--- config.mk ---
export PLATFORM = ihp-sg13g2
export DESIGN_NAME = vga_timing_monitor
export DESIGN_NICKNAME = d
export VERILOG_FILES = /design/src/rtl/vga_timing_monitor.sv
export SDC_FILE = /design/constraint.sdc
export NUM_CORES = 1
export LEC_CHECK = 0
export ABC_AREA = 0
export BUFFER_PORTS_ARGS = -buffer_cell sg13g2_buf_2
export CORE_MARGIN = 20
export CORE_UTILIZATION = 41
export CTS_CLUSTER_SIZE = 6
export DETAILED_ROUTE_END_ITERATION = 12
export GPL_TIMING_DRIVEN = 0
export PLACE_DENSITY = 0.74
export SLEW_MARGIN = 20
export SYNTH_ARGS = -nofsm -noshare
export SYNTH_HDL_FRONTEND = slang
export SYNTH_SLANG_ARGS = --single-unit
export TNS_END_PERCENT = 20
--- constraint.sdc ---
create_clock -name clock25MHz -period 2 [get_ports clock25MHz]
set_clock_uncertainty 0.15 [all_clocks]
set_input_delay 0.4 -clock clock25MHz [delete_from_list [all_inputs] [get_ports clock25MHz]]
set_output_delay 0.4 -clock clock25MHz [all_outputs]
set_load 0.01 [all_outputs]
--- src/rtl/vga_timing_monitor.sv ---
// VGA sync timing monitor: measures line/frame geometry and tracks lock against expected timing.
// Optional pixel probe is compiled in when VGA_PIXEL_PROBE_EN is defined.

module vga_timing_monitor #(
    parameter int H_TOTAL     = 800,
    parameter int H_SYNC      = 96,
    parameter int V_TOTAL     = 525,
    parameter int V_SYNC      = 2,
    parameter int LOCK_FRAMES = 2
) (
    input  logic        clock25MHz,
    input  logic        resetN,
    input  logic        hsync,
    input  logic        vsync,
    input  logic [3:0]  red,
    input  logic [3:0]  green,
    input  logic [3:0]  blue,
    input  logic [9:0]  probeH,
    input  logic [9:0]  probeV,
    output logic [10:0] lineLength,
    output logic [7:0]  hsyncWidth,
    output logic [9:0]  frameLines,
    output logic [3:0]  vsyncWidth,
    output logic        locked,
    output logic        measValid,
    output logic [7:0]  errorCount,
    output logic [11:0] probeRGB,
    output logic        probeValid
);

    localparam logic [10:0] LP_H_TOTAL = H_TOTAL[10:0];
    localparam logic [7:0]  LP_H_SYNC  = H_SYNC[7:0];
    localparam logic [9:0]  LP_V_TOTAL = V_TOTAL[9:0];
    localparam logic [3:0]  LP_V_SYNC  = V_SYNC[3:0];
    localparam logic [2:0]  LP_LOCK    = LOCK_FRAMES[2:0];

    // state  | meaning
    // SEARCH | no frame reference yet (after reset or sync loss)
    // CHECK  | counting consecutive good frames
    // LOCKED | incoming timing matches the expected geometry
    typedef enum logic [1:0] {
        S_SEARCH = 2'd0,
        S_CHECK  = 2'd1,
        S_LOCKED = 2'd2
    } state_t;

    logic [13:0] r_in_d1;
    logic [13:0] r_in_d2;
    logic        r_hs_d3;
    logic        r_vs_d3;
    logic [1:0]  r_warm;

    logic        w_hs;
    logic        w_vs;
    logic [11:0] w_rgb;
    logic        w_warm;
    logic        w_hfall;
    logic        w_hrise;
    logic        w_vfall;
    logic        w_vrise;

    assign w_hs  = r_in_d2[13];
    assign w_vs  = r_in_d2[12];
    assign w_rgb = r_in_d2[11:0];

    // Edges are only trusted once the whole delay chain holds post-reset samples.
    assign w_warm  = (r_warm == 2'd3);
    assign w_hfall = w_warm &  r_hs_d3 & ~w_hs;
    assign w_hrise = w_warm & ~r_hs_d3 &  w_hs;
    assign w_vfall = w_warm &  r_vs_d3 & ~w_vs;
    assign w_vrise = w_warm & ~r_vs_d3 &  w_vs;

    always_ff @(posedge clock25MHz or negedge resetN) begin
        if (!resetN) begin
            r_in_d1 <= '0;
            r_in_d2 <= '0;
            r_hs_d3 <= 1'b0;
            r_vs_d3 <= 1'b0;
            r_warm  <= 2'd0;
        end else begin
            r_in_d1 <= {hsync, vsync, red, green, blue};
            r_in_d2 <= r_in_d1;
            r_hs_d3 <= w_hs;
            r_vs_d3 <= w_vs;
            if (r_warm != 2'd3) begin
                r_warm <= r_warm + 2'd1;
            end
        end
    end

    logic [10:0] r_hcnt;
    logic [10:0] r_line_length;
    logic [7:0]  r_hlow_cnt;
    logic [7:0]  r_hsync_width;
    logic [9:0]  r_line_cnt;
    logic [9:0]  r_frame_lines;
    logic [3:0]  r_vlow_cnt;
    logic [3:0]  r_vsync_width;
    logic        r_frame_bad;
    logic [10:0] r_idle_cnt;

    logic [10:0] w_hcnt_inc;
    logic [7:0]  w_hlow_inc;
    logic [9:0]  w_line_inc;
    logic [9:0]  w_line_next;
    logic [3:0]  w_vlow_inc;
    logic        w_bad_evt;
    logic        w_frame_good;
    logic        w_timeout;

    assign w_hcnt_inc  = (r_hcnt == 11'h7FF) ? r_hcnt : r_hcnt + 11'd1;
    assign w_hlow_inc  = (r_hlow_cnt == 8'hFF) ? r_hlow_cnt : r_hlow_cnt + 8'd1;
    assign w_line_inc  = (r_line_cnt == 10'h3FF) ? r_line_cnt : r_line_cnt + 10'd1;
    assign w_line_next = w_hfall ? w_line_inc : r_line_cnt;
    assign w_vlow_inc  = (r_vlow_cnt == 4'hF) ? r_vlow_cnt : r_vlow_cnt + 4'd1;

    assign w_bad_evt = (w_hfall && (w_hcnt_inc != LP_H_TOTAL))
                     | (w_hrise && (r_hlow_cnt != LP_H_SYNC));

    // Events coincident with vFall still belong to the frame being closed.
    assign w_frame_good = !(r_frame_bad || w_bad_evt)
                        && (w_line_next == LP_V_TOTAL)
                        && (r_vsync_width == LP_V_SYNC);

    assign w_timeout = (r_idle_cnt == 11'd0) && !w_hfall;

    always_ff @(posedge clock25MHz or negedge resetN) begin
        if (!resetN) begin
            r_hcnt        <= '0;
            r_line_length <= '0;
            r_hlow_cnt    <= '0;
            r_hsync_width <= '0;
        end else begin
            if (w_hfall) begin
                r_hcnt        <= 11'd0;
                r_line_length <= w_hcnt_inc;
            end else begin
                r_hcnt <= w_hcnt_inc;
            end
            if (!w_hs) begin
                r_hlow_cnt <= w_hfall ? 8'd1 : w_hlow_inc;
            end
            if (w_hrise) begin
                r_hsync_width <= r_hlow_cnt;
            end
        end
    end

    always_ff @(posedge clock25MHz or negedge resetN) begin
        if (!resetN) begin
            r_line_cnt    <= '0;
            r_frame_lines <= '0;
            r_vlow_cnt    <= '0;
            r_vsync_width <= '0;
            r_frame_bad   <= 1'b0;
        end else begin
            if (w_vfall) begin
                r_frame_lines <= w_line_next;
                r_line_cnt    <= 10'd0;
                r_frame_bad   <= 1'b0;
            end else begin
                r_line_cnt <= w_line_next;
                if (w_bad_evt) begin
                    r_frame_bad <= 1'b1;
                end
            end
            if (!w_vs) begin
                if (w_vfall) begin
                    r_vlow_cnt <= w_hfall ? 4'd1 : 4'd0;
                end else if (w_hfall) begin
                    r_vlow_cnt <= w_vlow_inc;
                end
            end
            if (w_vrise) begin
                r_vsync_width <= r_vlow_cnt;
            end
        end
    end

    // Down-counter reloaded on every line start; terminal count means sync is gone.
    always_ff @(posedge clock25MHz or negedge resetN) begin
        if (!resetN) begin
            r_idle_cnt <= '0;
        end else if (w_hfall) begin
            r_idle_cnt <= 11'h7FF;
        end else if (r_idle_cnt != 11'd0) begin
            r_idle_cnt <= r_idle_cnt - 11'd1;
        end
    end

    state_t      r_state;
    state_t      w_state_next;
    logic [2:0]  r_good_cnt;
    logic [2:0]  w_good_next;
    logic        w_err_inc;
    logic        w_meas;
    logic        r_meas_valid;
    logic [7:0]  r_err_cnt;

    always_comb begin
        w_state_next = r_state;
        w_good_next  = r_good_cnt;
        w_err_inc    = 1'b0;
        w_meas       = 1'b0;
        if (w_timeout) begin
            w_state_next = S_SEARCH;
            w_good_next  = 3'd0;
            w_err_inc    = (r_state == S_LOCKED);
        end else if (w_vfall) begin
            case (r_state)
                S_SEARCH: begin
                    w_state_next = S_CHECK;
                    w_good_next  = 3'd0;
                end
                S_CHECK: begin
                    w_meas = 1'b1;
                    if (w_frame_good) begin
                        w_good_next = r_good_cnt + 3'd1;
                        if (r_good_cnt + 3'd1 == LP_LOCK) begin
                            w_state_next = S_LOCKED;
                        end
                    end else begin
                        w_good_next = 3'd0;
                    end
                end
                S_LOCKED: begin
                    w_meas = 1'b1;
                    if (!w_frame_good) begin
                        w_state_next = S_CHECK;
                        w_good_next  = 3'd0;
                        w_err_inc    = 1'b1;
                    end
                end
                default: begin
                    w_state_next = S_SEARCH;
                    w_good_next  = 3'd0;
                end
            endcase
        end
    end

    always_ff @(posedge clock25MHz or negedge resetN) begin
        if (!resetN) begin
            r_state      <= S_SEARCH;
            r_good_cnt   <= '0;
            r_meas_valid <= 1'b0;
            r_err_cnt    <= '0;
        end else begin
            r_state      <= w_state_next;
            r_good_cnt   <= w_good_next;
            r_meas_valid <= w_meas;
            if (w_err_inc && (r_err_cnt != 8'hFF)) begin
                r_err_cnt <= r_err_cnt + 8'd1;
            end
        end
    end

`ifdef VGA_PIXEL_PROBE_EN
    logic [11:0] r_probe_rgb;
    logic        r_probe_valid;

    always_ff @(posedge clock25MHz or negedge resetN) begin
        if (!resetN) begin
            r_probe_rgb   <= '0;
            r_probe_valid <= 1'b0;
        end else if ((r_hcnt == {1'b0, probeH}) && (r_line_cnt == probeV)) begin
            r_probe_rgb   <= w_rgb;
            r_probe_valid <= 1'b1;
        end else begin
            r_probe_valid <= 1'b0;
        end
    end

    assign probeRGB   = r_probe_rgb;
    assign probeValid = r_probe_valid;
`else
    logic w_probe_unused;
    assign w_probe_unused = ^{probeH, probeV, w_rgb};
    assign probeRGB       = 12'd0;
    assign probeValid     = 1'b0;
`endif

    assign lineLength = r_line_length;
    assign hsyncWidth = r_hsync_width;
    assign frameLines = r_frame_lines;
    assign vsyncWidth = r_vsync_width;
    assign locked     = (r_state == S_LOCKED);
    assign measValid  = r_meas_valid;
    assign errorCount = r_err_cnt;

endmodule

--- ihp-sg13g2_excerpts/config.mk ---
# Some lines of ihp-sg13g2/config.mk
# The design's config.mk overrides what is set with ?=.
export DONT_USE_CELLS += \
sg13g2_lgcp_1 \
sg13g2_sighold \
sg13g2_slgcp_1 \
sg13g2_dfrbp_2
export IO_PLACER_V ?= Metal2
export IO_PLACER_H ?= Metal3
export MIN_ROUTING_LAYER    ?= Metal2
export MAX_ROUTING_LAYER    ?= Metal5
--- ihp-sg13g2_excerpts/tech.lef ---
# Some lines of ihp-sg13g2/lef/sg13g2_tech.lef
LAYER Metal2
  TYPE ROUTING ;
  DIRECTION VERTICAL ;
  PITCH 0.48 ;
  WIDTH 0.20 ;
END Metal2
LAYER Metal3
  TYPE ROUTING ;
  DIRECTION HORIZONTAL ;
  PITCH 0.42 ;
  WIDTH 0.20 ;
END Metal3
LAYER Metal4
  TYPE ROUTING ;
  DIRECTION VERTICAL ;
  PITCH 0.48 ;
  WIDTH 0.20 ;
END Metal4
LAYER Metal5
  TYPE ROUTING ;
  DIRECTION HORIZONTAL ;
  PITCH 0.42 ;
  WIDTH 0.20 ;
END Metal5
# Some lines of ihp-sg13g2/lef/sg13g2_stdcell.lef
SITE CoreSite
  CLASS CORE ;
  SIZE 0.48 BY 3.78 ;
END CoreSite
--- ihp-sg13g2_excerpts/setRC.tcl ---
# Some lines of ihp-sg13g2/setRC.tcl
# Resistance in kohm and capacitance in pF, per um of wire. Final timing uses extracted values instead.
set_layer_rc -layer Metal2 -resistance 2.53519E-03 -capacitance 1.69121E-04
set_layer_rc -layer Metal3 -resistance 1.54329E-03 -capacitance 1.82832E-04
set_layer_rc -layer Metal4 -resistance 6.31424E-04 -capacitance 1.66454E-04
set_layer_rc -layer Metal5 -resistance 6.84051E-04 -capacitance 8.57431E-05
set_wire_rc -signal -resistance 2.07259E-03 -capacitance 1.73072E-04
set_wire_rc -clock -resistance 2.48603E-03 -capacitance 1.44812E-04
--- ihp-sg13g2_excerpts/cells.lib ---
/* Excerpt of the cell library that the flow read, with its values unchanged. Cells: for some kinds
   of gate, the type with the most instances after synthesis of run 1. It also covers part of the
   worst setup path after layout of run 1. Delay tables are given for some arcs of that path, cut to
   the rows and columns near its slews and loads. Where several tables fit an arc's edges, the
   slowest sets its delay; tables that set no delay on this path are left out. The other tables are
   samples, cut to their first index points. Other cells, attributes and tables are omitted. */
/* ihp-sg13g2/lib/sg13g2_stdcell_typ_1p20V_25C.lib */
library (sg13g2_stdcell_typ_1p20V_25C) {
  delay_model : table_lookup;
  capacitive_load_unit (1,pf);
  leakage_power_unit : "1pW";
  time_unit : "1ns";
  voltage_unit : "1V";
  nom_temperature : 25;
  nom_voltage : 1.2;
  operating_conditions (sg13g2_stdcell_typ_1p20V_25C) {
    process : 1;
    temperature : 25;
    voltage : 1.2;
  }
  power_lut_template (POWER_7x7ds1) {
    variable_1 : input_transition_time;
    variable_2 : total_output_net_capacitance;
  }
  lu_table_template (TIMING_DELAY_7x7ds1) {
    variable_1 : input_net_transition;
    variable_2 : total_output_net_capacitance;
  }
  power_lut_template (passive_POWER_7x1ds1) {
    variable_1 : input_transition_time;
  }
  cell (sg13g2_a21oi_2) {
    area : 14.5152;
    pin (Y) {
      direction : "output";
      function : "!((A1*A2)+B1)";
      timing () {
        related_pin : "A1";
        timing_sense : negative_unate;
        timing_type : combinational;
        cell_fall (TIMING_DELAY_7x7ds1) {
          index_1 ("0.3294, 0.6408");
          index_2 ("0.001, 0.0468");
          values ( \
            "0.103948, 0.270867", \
            "0.136403, 0.357858" \
          );
        }
      }
    }
    pin (A1) {
      direction : "input";
      capacitance : 0.00581304;
      rise_capacitance : 0.00575811;
      fall_capacitance : 0.00586796;
    }
    pin (A2) {
      direction : "input";
      capacitance : 0.00608028;
      rise_capacitance : 0.00617136;
      fall_capacitance : 0.0059892;
    }
    pin (B1) {
      direction : "input";
      capacitance : 0.00564011;
      rise_capacitance : 0.00578165;
      fall_capacitance : 0.00549856;
    }
  }
  cell (sg13g2_dfrbpq_1) {
    area : 48.9888;
    cell_leakage_power : 510.516;
    pin (Q) {
      direction : "output";
      function : "IQ";
      timing () {
        related_pin : "CLK";
        timing_sense : non_unate;
        timing_type : rising_edge;
        cell_rise (TIMING_DELAY_7x7ds1) {
          index_1 ("0.0186, 0.0966");
          index_2 ("0.001, 0.0234, 0.039");
          values ( \
            "0.156312, 0.221556, 0.264872", \
            "0.193883, 0.259702, 0.303134" \
          );
        }
      }
    }
    pin (CLK) {
      direction : "input";
      capacitance : 0.00276968;
      rise_capacitance : 0.00296935;
      fall_capacitance : 0.00253673;
      internal_power () {
        rise_power (passive_POWER_7x1ds1) {
          index_1 ("0.0186, 0.0966");
          values ( \
            "0.0110468, 0.0106605" \
          );
        }
      }
    }
    pin (D) {
      direction : "input";
      capacitance : 0.00141962;
      rise_capacitance : 0.00140953;
      fall_capacitance : 0.00142972;
    }
    pin (RESET_B) {
      direction : "input";
      capacitance : 0.00508666;
      rise_capacitance : 0.00509659;
      fall_capacitance : 0.00507838;
    }
    ff (IQ,IQN) {
      clear : "RESET_B'";
      clocked_on : "CLK";
      next_state : "D";
    }
  }
  cell (sg13g2_nand2_1) {
    area : 7.2576;
    cell_leakage_power : 81.2456;
    pin (Y) {
      direction : "output";
      function : "!(A*B)";
    }
    pin (A) {
      direction : "input";
      capacitance : 0.00288593;
      rise_capacitance : 0.00292764;
      fall_capacitance : 0.00284422;
    }
    pin (B) {
      direction : "input";
      capacitance : 0.00297812;
      rise_capacitance : 0.00309603;
      fall_capacitance : 0.0028602;
    }
  }
  cell (sg13g2_nand3_1) {
    area : 9.072;
    pin (Y) {
      direction : "output";
      function : "!(A*B*C)";
      timing () {
        related_pin : "A";
        timing_sense : negative_unate;
        timing_type : combinational;
        cell_fall (TIMING_DELAY_7x7ds1) {
          index_1 ("0.0966, 0.174, 0.3294");
          index_2 ("0.001, 0.0234");
          values ( \
            "0.0694206, 0.217081", \
            "0.0856332, 0.252329", \
            "0.108146, 0.311207" \
          );
        }
      }
    }
    pin (A) {
      direction : "input";
      capacitance : 0.00287977;
      rise_capacitance : 0.00291574;
      fall_capacitance : 0.0028438;
    }
    pin (B) {
      direction : "input";
      capacitance : 0.00300949;
      rise_capacitance : 0.00311491;
      fall_capacitance : 0.00290407;
    }
    pin (C) {
      direction : "input";
      capacitance : 0.00297917;
      rise_capacitance : 0.00310025;
      fall_capacitance : 0.00285809;
    }
  }
  cell (sg13g2_nor4_2) {
    area : 21.7728;
    pin (Y) {
      direction : "output";
      function : "!(A+B+C+D)";
      timing () {
        related_pin : "C";
        timing_sense : negative_unate;
        timing_type : combinational;
        cell_rise (TIMING_DELAY_7x7ds1) {
          index_1 ("0.0186, 0.0966, 0.174");
          index_2 ("0.001, 0.0468, 0.078");
          values ( \
            "0.0914896, 0.366506, 0.550948", \
            "0.115165, 0.392629, 0.577629", \
            "0.13108, 0.416917, 0.602156" \
          );
        }
      }
    }
    pin (A) {
      direction : "input";
      capacitance : 0.00575888;
      rise_capacitance : 0.00569235;
      fall_capacitance : 0.0058254;
    }
    pin (B) {
      direction : "input";
      capacitance : 0.00571716;
      rise_capacitance : 0.00569981;
      fall_capacitance : 0.0057345;
    }
    pin (C) {
      direction : "input";
      capacitance : 0.00567206;
      rise_capacitance : 0.00570015;
      fall_capacitance : 0.00564397;
    }
    pin (D) {
      direction : "input";
      capacitance : 0.00553397;
      rise_capacitance : 0.00571868;
      fall_capacitance : 0.00534926;
    }
  }
  cell (sg13g2_o21ai_1) {
    area : 9.072;
    cell_leakage_power : 126.64;
    pin (Y) {
      direction : "output";
      function : "!((A1+A2)*B1)";
      internal_power () {
        related_pin : "B1";
        rise_power (POWER_7x7ds1) {
          index_1 ("0.0186, 0.0966, 0.174");
          index_2 ("0.001, 0.0234");
          values ( \
            "0.00172614, 0.00224959", \
            "0.00156982, 0.00200902", \
            "0.00172095, 0.00186158" \
          );
        }
      }
    }
    pin (A1) {
      direction : "input";
      capacitance : 0.00337155;
      rise_capacitance : 0.00346418;
      fall_capacitance : 0.00327892;
    }
    pin (A2) {
      direction : "input";
      capacitance : 0.0033406;
      rise_capacitance : 0.00352754;
      fall_capacitance : 0.00315366;
    }
    pin (B1) {
      direction : "input";
      capacitance : 0.00320963;
      rise_capacitance : 0.00329962;
      fall_capacitance : 0.00311964;
    }
  }
  cell (sg13g2_xnor2_1) {
    area : 14.5152;
    pin (Y) {
      direction : "output";
      function : "!(A^B)";
      timing () {
        related_pin : "B";
        timing_sense : positive_unate;
        timing_type : combinational;
        when : "A";
        cell_rise (TIMING_DELAY_7x7ds1) {
          index_1 ("0.0966, 0.174, 0.3294");
          index_2 ("0.001, 0.0234");
          values ( \
            "0.100331, 0.168662", \
            "0.121679, 0.190904", \
            "0.151833, 0.223555" \
          );
        }
      }
    }
    pin (A) {
      direction : "input";
      capacitance : 0.00562179;
      rise_capacitance : 0.00565498;
      fall_capacitance : 0.0055886;
    }
    pin (B) {
      direction : "input";
      capacitance : 0.00508831;
      rise_capacitance : 0.00510961;
      fall_capacitance : 0.00506701;
    }
  }
}
* Cells and area after synthesis of run 1, for the excerpt's cell types
Cells by type:
- dfrbpq_1 | count 100, area of all instances 4898.9 µm²
- nand2_1 | count 40, area of all instances 290.3 µm²
- o21ai_1 | count 37, area of all instances 335.7 µm²
- nand3_1 | count 22, area of all instances 199.6 µm²
- xnor2_1 | count 15, area of all instances 217.7 µm²
- nor4_2 | count 3, area of all instances 65.3 µm²
- a21oi_2 | count 1, area of all instances 14.5 µm²
- other types (24) | count 226, area of all instances 2284.2 µm²
- all cells | count 444, area of all instances 8306.2 µm²

* Cell delays on the worst setup path of the routed design of run 1
Loads are pin plus wire capacitance. Wire resistance can move a delay away from a plain table lookup.
Start of the path: path kind flip-flop to flip-flop, clock arrival at the launching flip-flop 0.2904 ns
Arcs:
- dfrbpq_1 | timing arc CLK -> Q, edges rise -> rise, input wire delay 0.0000 ns, input slew 0.0285 ns, load capacitance 0.0255 pF, arc delay 0.2321 ns, output arrival 0.5225 ns
- nand3_1 | timing arc A -> Y, edges rise -> fall, input wire delay 0.0002 ns, input slew 0.1093 ns, load capacitance 0.0130 pF, arc delay 0.1525 ns, output arrival 0.6752 ns
- nor4_2 | timing arc C -> Y, edges fall -> rise, input wire delay 0.0002 ns, input slew 0.1358 ns, load capacitance 0.0282 pF, arc delay 0.2903 ns, output arrival 0.9658 ns
- nor3_1 | timing arc C -> Y, edges rise -> fall, input wire delay 0.0002 ns, input slew 0.2890 ns, load capacitance 0.0067 pF, arc delay 0.1016 ns, output arrival 1.0676 ns
- nor4_2 | timing arc C -> Y, edges fall -> rise, input wire delay 0.0000 ns, input slew 0.0739 ns, load capacitance 0.0340 pF, arc delay 0.3072 ns, output arrival 1.3748 ns
- a21oi_2 | timing arc A1 -> Y, edges rise -> fall, input wire delay 0.0009 ns, input slew 0.3325 ns, load capacitance 0.0322 pF, arc delay 0.2178 ns, output arrival 1.5935 ns
- o21ai_1 | timing arc A1 -> Y, edges fall -> rise, input wire delay 0.0007 ns, input slew 0.1643 ns, load capacitance 0.0072 pF, arc delay 0.1582 ns, output arrival 1.7524 ns
- xnor2_1 | timing arc B -> Y, edges rise -> rise, input wire delay 0.0001 ns, input slew 0.1146 ns, load capacitance 0.0045 pF, arc delay 0.1159 ns, output arrival 1.8684 ns
End of the path: arrival time 1.8684 ns, required time 2.0076 ns, slack 0.1392 ns

==> results of run 1 <==
## state kept, by name (all words and copies together), names as in the netlist
name,count
r_vlow_cnt,4
measValid,1
r_good_cnt,3
r_line_cnt,10
r_vs_d3,1
r_frame_bad,1
r_in_d2,2
r_hs_d3,1
r_hcnt,11
r_in_d1,2
r_state,2
errorCount,8
hsyncWidth,8
r_warm,2
r_hlow_cnt,8
vsyncWidth,4
lineLength,11
r_idle_cnt,11
frameLines,10
## timing repair
| item | 4_1_cts | 5_1_grt |
|---|---|---|
| pin swaps | 1 | 3 |
| endpoints found under the setup margin | 5 | 11 |
| setup buffers | 1 | 1 |
| gates resized for setup | 0 | 1 |
| gates cloned | 0 | 0 |
## synthesized netlist by cell type
cell,n
and3_1,5
nor2_1,30
or2_1,5
dfrbpq_1,100
a21oi_1,24
nor4_2,3
a221oi_1,2
nand2_1,40
nand3_1,22
nand2b_1,8
nand2b_2,1
nand4_1,7
or3_1,3
nand3b_1,3
xnor2_1,15
a22oi_1,3
buf_1,26
xor2_1,3
nor4_1,5
buf_4,1
a21o_1,8
nor2b_1,3
mux2_1,24
inv_1,15
o21ai_1,37
and2_1,26
nor3_2,1
nor3_1,16
a21oi_2,1
and4_1,6
tielo,1
## logic make-up after synthesis
logic type | count (synthesis)
flip-flops | 100
buffers and inverters | 42
AO/OA/AOI/OAI | 75
AND/OR/NAND/NOR | 184
other | 1
multiplexers | 24
XOR/XNOR | 18
## power breakdown
| group | internal (mW) | switching, mW |
|---|---|---|
| clock network | 1.21 | 0.585 |
| logic | 0.163 | 0.174 |
| registers | 2.91 | 0.0927 |
| total | 4.29 | 0.852 |
## cells in the final DEF, fill, tap and decap left out, types with 2 or more instances in the layout
master / synthesis / layout
a21o_1: 8 / 8
nand2_1: 40 / 40
nor2b_1: 3 / 3
or3_1: 3 / 3
a22oi_1: 3 / 3
a21oi_1: 24 / 24
inv_1: 15 / 27
a221oi_1: 2 / 2
xnor2_1: 15 / 15
o21ai_1: 37 / 37
nor4_2: 3 / 3
mux2_1: 24 / 24
and4_1: 6 / 6
buf_1: 26 / 53
nand3b_1: 3 / 3
nand3_1: 22 / 22
and2_1: 26 / 26
nor3_1: 16 / 16
xor2_1: 3 / 3
or2_1: 5 / 5
and3_1: 5 / 5
buf_16: 0 / 16
dfrbpq_1: 100 / 100
nand4_1: 7 / 7
nor2_1: 30 / 30
buf_2: 0 / 48
tielo: 1 / 13
nor4_1: 5 / 5
nand2b_1: 8 / 8
## layer usage
layer	global-route usage, %	vias to the layer above	part of all wire [%]
Metal1	-	1819	-
Metal2	15.6	1559	54
Metal3	9.05	91	42
Metal4	0.0808	0	3.4
Metal5	0	-	0
## final timing paths
check | startpoint | end | cells past startpoint
max in group asynchronous | resetN | errorCount[1] | 4
min in group asynchronous | resetN | r_state[1] | 2
hold / removal | vsync | r_in_d1[12] | 1
setup / recovery | r_hcnt[0] | errorCount[2] | 7
hold reg to reg | r_in_d1[12] | r_in_d2[12] | 0
setup reg to reg | r_hcnt[0] | errorCount[2] | 7
## final cells by class
class                      instances  area, um2
sequential                       100       4900
buffer                            27        203
inverter                          15       81.6
multi-input combinational        301       3120
tie                               13       94.3
clock inverter                    12       65.3
timing repair buffer              75        631
fill                            1049       9490
clock buffer                      17        749
## per-stage QoR
step	TNS [ns]	hold slack (ns)	setup slack [ns]	utilization (%)
after floorplan	0	0.0336	0.402	-
after global placement	0	0.0361	0.00912	45.6
after detailed placement	-0.0227	0.0498	-0.0222	46.6
after CTS	0	0.0307	0.0988	50.8
after global routing	0	0.0212	0.000962	50.9
final	0	0.0451	0.139	50.9
==> impl_metrics.env, run 1 <==
export IMPL_synth_xor_area_share_pct=3.15
export IMPL_cap_violations=0
export IMPL_worstPathRequired_ns=2.01
export IMPL_ys_seq_area_share_pct=59.0
export IMPL_worst_pin_slew_ns=0.361
export IMPL_detail_route_antenna_nets=0
export IMPL_placeableCoreArea_mm2=0.0193
export IMPL_stdcell_count=560
export IMPL_hold_path_class="in -> reg"
export IMPL_path_cells="nand3_1 -> nor4_2 -> nor3_1 -> nor4_2 -> a21oi_2 -> o21ai_1 -> xnor2_1"
export IMPL_start_kind="register"
export IMPL_pwr_density_cell_mw_per_mm2=522
export IMPL_syn2layout_area_growth_pct=18.5
export IMPL_clk_latency_ns=0.29
export IMPL_port_buffers=46
export IMPL_track_usage_pct=6.00
export IMPL_grt_max_degree=17
export IMPL_post_route_period_util_pct=93.0
export IMPL_netlist_area_mm2=0.00831
export IMPL_grt_pass1_vias=3619
export IMPL_cpMostUsedCell="nor4_2"
export IMPL_nets=586
export IMPL_detailed_place_hpwl_um=10900
export IMPL_placed_cell_area_mm2=0.00901
export IMPL_ys_ff_latch=100
export IMPL_gp_congestion=0.489
export IMPL_wl_metal3_um=6020
export IMPL_arrival_ns=1.87
export IMPL_initial_core_util_pct=43.0
export IMPL_peakVddDrop_mv=6.09
export IMPL_drv_fanout=1
export IMPL_rrSetupSlack_ns=0.14
export IMPL_slowest_delay_ns=0.31
export IMPL_dp_cells=529
export IMPL_synth_compound_gate_area_share_pct=8.80
export IMPL_endpoint_kind="register"
export IMPL_synth_cells=444
export IMPL_violations="max-fanout violations"
export IMPL_wl_per_cell_um=25.4
export IMPL_fin_area_mm2=0.00984
export IMPL_synth_area_leader_cell="dfrbpq_1"
export IMPL_status="complete, but fails checks"
export IMPL_cts_root_buffer="buf_8"
export IMPL_synth_distinct_cells=31
export IMPL_p_total_mw=5.14
export IMPL_drc=0
export IMPL_antenna_found_initial=0
export IMPL_die_h_um=182
export IMPL_die_x_um=182
export IMPL_dr_pass1_iters=4
export IMPL_critPathSlowestCell="nor4_2"
export IMPL_n_tap_cell=0
export IMPL_rsz0062_at_grt="no"
export IMPL_fmax_mhz=537
export IMPL_crit_family="simple AND/OR/NAND/NOR gates"
export IMPL_clk_pin_slew_ns=0.03
export IMPL_drt_metal2_wl_um=7740
export IMPL_cts_tree="done"
export IMPL_layout_drive_gt1_share_pct=12.9
export IMPL_min_period_ns=1.86
export IMPL_cts_buffers=17
export IMPL_grt_pass1_wl_um=23100
export IMPL_vias=3469
export IMPL_yosys_area_top_type_share_pct=59.0
export IMPL_final_setup_viol_count=0
export IMPL_row_count=36
export IMPL_antennaDiodeCount=0
export IMPL_first_iter_violations=155
export IMPL_overflow=0
export IMPL_synthMuxAreaShare_pct=5.24
export IMPL_max_slew_margin_pct=85.6
export IMPL_crit_fanout=6
export IMPL_htreeDepth=4
export IMPL_synth_comb_area_leader="simple AND/OR/NAND/NOR gates"
export IMPL_ios=92
export IMPL_viasPerCell=6.19
export IMPL_cp_buffers_inverters=0
export IMPL_dieArea_mm2=0.0332
export IMPL_dr_wl_metal4_um=480
export IMPL_cts_sinks=100
export IMPL_wl_um=14200
export IMPL_postCtsHoldBufs=0
export IMPL_path_class="reg -> reg"
export IMPL_leakage_nw=658
export IMPL_yosysWarningCount=1
export IMPL_cts_max_path_buffers=2
export IMPL_synth_simple_area_share_pct=20.3
export IMPL_synthTopCellsByArea="dfrbpq_1 59%, mux2_1 5.2%, o21ai_1 4.0%"
export IMPL_slew_viol_final=0
export IMPL_avgSynthCellArea_um2=18.7
export IMPL_hold_viol=0
Power figures use the tool's default switching activity.
==> run 2: changes to the inputs <==
--- a/config.mk
+++ b/config.mk
@@ -6,13 +6,13 @@
 export NUM_CORES = 1
 export LEC_CHECK = 0
 export ABC_AREA = 0
-export BUFFER_PORTS_ARGS = -buffer_cell sg13g2_buf_2
 export CORE_MARGIN = 20
 export CORE_UTILIZATION = 41
 export CTS_CLUSTER_SIZE = 6
 export DETAILED_ROUTE_END_ITERATION = 12
+export DONT_BUFFER_PORTS = 1
 export GPL_TIMING_DRIVEN = 0
-export PLACE_DENSITY = 0.74
+export PLACE_DENSITY = 0.69
 export SLEW_MARGIN = 20
 export SYNTH_ARGS = -nofsm -noshare
 export SYNTH_HDL_FRONTEND = slang
==> run 2 against run 1 <==
  * The flow still finishes with violations (max-fanout violations)
  * Die area unchanged
  * Sequential power hardly changed
  * Register-to-register slack better by 0.02 ns
  * Setup slack improved by 0.016 ns
  * Clock power is essentially flat
  * Global-route usage fell by 0.30 points
  * Flip-flop and latch count is the same
  * Non-clock buffer count decreased by 57
  * Via count decreased by 7.5%
==> impl_metrics.env, run 2 (same netlist as run 1, synthesis figures left out) <==
export IMPL_drv_fanout=1
export IMPL_drc=0
export IMPL_layout_drive_gt1_share_pct=5.17
export IMPL_ios=92
export IMPL_placeableCoreArea_mm2=0.0193
export IMPL_grt_pass1_wl_um=21900
export IMPL_layout_common_cells="100 x dfrbpq_1, 40 x buf_1, 40 x nand2_1, 37 x o21ai_1, 30 x nor2_1"
export IMPL_clk_pin_slew_ns=0.03
export IMPL_setup_slack_ns=0.155
export IMPL_reg2reg_depth=8
export IMPL_n_tap_cell=0
export IMPL_grt_pass1_vias=3330
export IMPL_start_kind="register"
export IMPL_cts_max_path_buffers=2
export IMPL_drt_metal2_wl_um=7220
export IMPL_wl_um=13400
export IMPL_row_count=36
export IMPL_slew_viol_final=0
export IMPL_gp_congestion=0.505
export IMPL_dieArea_mm2=0.0332
export IMPL_wl_per_cell_um=26.7
export IMPL_hold_path_cell_count=0
export IMPL_crit_fanout=6
export IMPL_critPathSlowestCell="o21ai_1"
export IMPL_worstPathRequired_ns=2.02
export IMPL_violations="max-fanout violations"
export IMPL_syn2layout_area_growth_pct=12.7
export IMPL_leakage_nw=685
export IMPL_cts_buffers=17
export IMPL_antenna_found_initial=0
export IMPL_die_x_um=182
export IMPL_final_setup_viol_count=0
export IMPL_hold_end="r_in_d2[13]"
export IMPL_hold_viol=0
export IMPL_detailed_place_hpwl_um=9580
export IMPL_crit_reg2reg_capture="errorCount[2]"
export IMPL_worst_pin_slew_ns=0.387
export IMPL_arrival_ns=1.87
export IMPL_grtUsagemetal4_pct=0
export IMPL_cap_violations=0
export IMPL_rrSetupSlack_ns=0.15
export IMPL_slowest_delay_ns=0.35
export IMPL_antennaDiodeCount=0
export IMPL_status="complete, but fails checks"
export IMPL_endpoint_kind="register"
export IMPL_cp_buffers_inverters=1
export IMPL_detail_route_antenna_nets=0
export IMPL_port_buffers=0
export IMPL_grt_max_degree=101
export IMPL_cts_root_buffer="buf_8"
export IMPL_dr_pass1_iters=4
export IMPL_pwr_density_cell_mw_per_mm2=542
export IMPL_htreeDepth=4
export IMPL_first_iter_violations=234
export IMPL_track_usage_pct=5.70
export IMPL_path_class="reg -> reg"
export IMPL_cpMostUsedCell="o21ai_1"
export IMPL_die_h_um=182
export IMPL_path_cells="nand3_1 -> buf_1 -> nor3_1 -> a21oi_1 -> nand2b_2 -> o21ai_1 -> o21ai_1 -> xnor2_1"
export IMPL_cp_startpoint="r_warm[0]"
export IMPL_place_ws_ns=-0.0118
export IMPL_wl_metal3_um=5970
export IMPL_hold_path_class="reg -> reg"
export IMPL_grt_busiest_layer="Metal2"
export IMPL_post_route_period_util_pct=92.3
export IMPL_hold_path_startpoint="r_in_d1[13]"
export IMPL_initial_core_util_pct=43.0
export IMPL_layout_commonest_cell="dfrbpq_1"
export IMPL_rsz0062_at_grt="no"
export IMPL_viasPerCell=6.38
export IMPL_min_period_ns=1.85
export IMPL_use_metal2_pct=14.5
export IMPL_cts_sinks=100
export IMPL_max_slew_margin_pct=84.6
export IMPL_p_total_mw=5.07
export IMPL_nets=529
export IMPL_peakVddDrop_mv=9.53
export IMPL_dr_wl_metal4_um=227
export IMPL_fmax_mhz=542
export IMPL_worstReg2RegStart="r_warm[0]"
export IMPL_overflow=0
export IMPL_cts_tree="done"
export IMPL_clk_latency_ns=0.29
export IMPL_crit_family="compound AO/OA/AOI/OAI gates"
export IMPL_grt_use_metal3_pct=8.95
export IMPL_vias=3208
-- run 2: cell count changes in the layout (fill, tap and decap cells not counted) --
cell | before | now
dlygate4sd3_1 | 0 | 2
buf_2 | 48 | 2
buf_1 | 53 | 40
-- run 2: cell type report --
type,instances,area (um2)
plain buffers,27,203
clock buffers,17,749
clock inverters,12,65.3
fillers,1053,9970
inverters,15,81.6
multi-input cells,301,3120
flip-flops and latches,100,4900
tie cells,13,94.3
repair buffers,18,152
-- run 2: per-stage QoR --
stage	TNS, ns	hold slack, ns	instances	instance area, um2	util (%)
3_5_place_dp	-0.0317	0.0401	467	8470	43.8
3_3_place_gp	0	0.0369	456	8390	43.4
2_1_floorplan	0	0.0336	456	8390	-
6_report	0	0.0458	503	9360	48.4
4_1_cts	0	0.0479	500	9340	48.3
5_1_grt	0	0.0534	503	9360	48.4
-- run 2: worst register-to-register path: cells and delay by family (launching register included) --
kind            cells  stage delay [ns]
compound gates      3             0.62
simple gates        3             0.52
xor+xnor            1             0.11
flops               1             0.21
buf+inv             1             0.13
-- run 2: what timing repair did --
item / in CTS / in global routing
hold buffers: 2 / 0
hold endpoints to repair: 2 / 0
resized for setup: 0 / 1
endpoints found under the setup margin: 6 / 5
pin swaps: 1 / 1
setup buffers: 2 / 3
-- run 2: routing by layer --
| metal | vias to the layer above | part of all wire (%) |
|---|---|---|
| Metal1 | 1702 | - |
| Metal2 | 1449 | 54 |
| Metal3 | 57 | 44 |
| Metal4 | 0 | 1.7 |
| Metal5 | - | 0 |
-- run 2: report_power, final --
part | switching [mW] | internal (mW) | total [mW]
registers | 0.118 | 2.91 | 3.03
clock network | 0.592 | 1.21 | 1.81
logic | 0.111 | 0.124 | 0.235
-- run 2: worst max-delay path by stage --
stage	depth (start not counted)	end
after floorplan	8	errorCount[6]
after global placement	9	errorCount[6]
final	8	errorCount[2]
after detailed placement	9	errorCount[2]
after global routing	8	errorCount[4]
after CTS	7	errorCount[2]
==> run 3: changes to the inputs <==
--- a/config.mk
+++ b/config.mk
@@ -7,12 +7,12 @@
 export LEC_CHECK = 0
 export ABC_AREA = 0
 export CORE_MARGIN = 20
-export CORE_UTILIZATION = 41
+export CORE_UTILIZATION = 45
 export CTS_CLUSTER_SIZE = 6
 export DETAILED_ROUTE_END_ITERATION = 12
 export DONT_BUFFER_PORTS = 1
 export GPL_TIMING_DRIVEN = 0
-export PLACE_DENSITY = 0.69
+export PLACE_DENSITY = 0.73
 export SLEW_MARGIN = 20
 export SYNTH_ARGS = -nofsm -noshare
 export SYNTH_HDL_FRONTEND = slang
==> run 3 against run 2 <==
  * The run still ends with max-fanout violations unresolved
  * Largest power group unchanged
  * Die area down 7.0%
  * Wire length rose by 1.1%
  * Hold slack got worse by 0.030 ns
  * Final area is 4.0% lower
  * Via count increased by 2.4%
  * Utilization up 1.8 points
==> impl_metrics.env, run 3 (same netlist as run 1, synthesis figures left out) <==
export IMPL_row_count=35
export IMPL_placeableCoreArea_mm2=0.0179
export IMPL_fin_util_pct=50.2
export IMPL_layout_commonest_cell="dfrbpq_1"
export IMPL_syn2layout_area_growth_pct=8.24
export IMPL_max_slew_margin_pct=84.1
export IMPL_start_kind="register"
export IMPL_dieArea_mm2=0.0309
export IMPL_cts_tree="done"
export IMPL_antenna_found_initial=0
export IMPL_antennaDiodeCount=0
export IMPL_grt_pass1_wl_um=22100
export IMPL_pwr_density_cell_mw_per_mm2=487
export IMPL_cts_buffers=17
export IMPL_arrival_ns=1.97
export IMPL_slew_viol_final=0
export IMPL_cap_violations=0
export IMPL_detailed_place_hpwl_um=9950
export IMPL_worstPathRequired_ns=2.08
export IMPL_cts_sinks=100
export IMPL_hold_viol=0
export IMPL_gp_congestion=0.507
export IMPL_htreeDepth=4
export IMPL_port_buffers=0
export IMPL_initial_core_util_pct=46.4
export IMPL_post_route_period_util_pct=94.4
export IMPL_detail_route_antenna_nets=0
export IMPL_cts_root_buffer="buf_4"
export IMPL_ios=92
export IMPL_clk_pin_slew_ns=0.04
export IMPL_rrSetupSlack_ns=0.11
export IMPL_status="complete, but fails checks"
export IMPL_layout_common_cells="100 x dfrbpq_1, 40 x nand2_1, 37 x buf_1, 37 x o21ai_1, 30 x nor2_1"
export IMPL_overflow=0
export IMPL_rsz0062_at_grt="no"
export IMPL_grt_max_degree=101
export IMPL_endpoint_kind="register"
export IMPL_cts_max_path_buffers=2
export IMPL_setup_slack_ns=0.113
export IMPL_fmax_mhz=530
export IMPL_die_h_um=176
export IMPL_dr_pass1_iters=4
export IMPL_place_ws_ns=-0.0526
export IMPL_peakVddDrop_mv=4.12
export IMPL_wl_um=13600
export IMPL_viasPerCell=6.56
export IMPL_drv_fanout=1
export IMPL_wl_per_cell_um=27.1
export IMPL_drc=0
export IMPL_first_iter_violations=205
export IMPL_violations="max-fanout violations"
export IMPL_n_tap_cell=0
export IMPL_hold_path_class="in -> async"
export IMPL_layout_drive_gt1_share_pct=5.39
export IMPL_setup_tns_ns=0
export IMPL_clk_latency_ns=0.34
export IMPL_grt_pass1_vias=3364
export IMPL_track_usage_pct=6.18
export IMPL_stdcell_count=501
export IMPL_nets=527
export IMPL_crit_fanout=7
export IMPL_vias=3285
export IMPL_die_x_um=176
export IMPL_min_period_ns=1.89
export IMPL_dp_cells=467
export IMPL_worst_pin_slew_ns=0.399
export IMPL_final_setup_viol_count=0
export IMPL_leakage_nw=606
export IMPL_path_class="reg -> reg"
run 3: timing repair:
item,4_1_cts,5_1_grt
setup buffers,2,1
hold endpoints to repair,2,0
pin swaps,1,1
hold buffers,2,0
endpoints found under the setup margin,11,10
resized for setup,0,1
run 3: worst paths after layout:
check	end	start	cells after the start
setup reg to reg	r_good_cnt[1]	r_warm[1]	9
hold reg to reg	r_in_d2[13]	r_in_d1[13]	0
hold / removal	r_line_cnt[6]	resetN	0
min in group clock25MHz	r_in_d2[13]	r_in_d1[13]	0
max in group asynchronous	r_idle_cnt[4]	resetN	0
setup / recovery	r_good_cnt[1]	r_warm[1]	9
run 3: metal layers:
layer	wire, um	part of all wire, %	vias to the layer above	global-route usage (%)
Metal5	0	0	-	0
Metal4	257	1.9	0	0
Metal3	5580	41	61	9.06
Metal2	7730	57	1519	16.5
Metal1	-	-	1705	-
run 3: critical path: stages (launching register included):
cell and delay, ns:
dfrbpq_1 0.22, nand3_1 0.12, buf_1 0.12, nor4_2 0.26, mux2_1 0.18, and4_1 0.24, nand3_1 0.13, buf_4 0.13
o21ai_1 0.12, and2_1 0.11
run 3: area by class of cell:
type,instances,area (um2)
fill,974,8920
sequential,100,4900
multi-input combinational,301,3120
clock buffer,17,392
buffer,27,203
timing repair buffer,16,140
tie,13,94.3
inverter,15,81.6
clock inverter,12,65.3
run 3: report_power, final:
group | switching, mW | internal, mW
logic | 0.113 | 0.123
clock network | 0.490 | 0.622
registers | 0.119 | 2.91
run 3: metrics by stage:
step	hold slack [ns]	cell area [um2]	power [mW]
2_1_floorplan	0.0336	8390	3.21
3_3_place_gp	0.0390	8390	3.27
3_5_place_dp	0.0455	8470	3.29
4_1_cts	0.0370	8980	4.41
5_1_grt	0.0323	8990	4.53
6_report	0.0157	8990	4.37
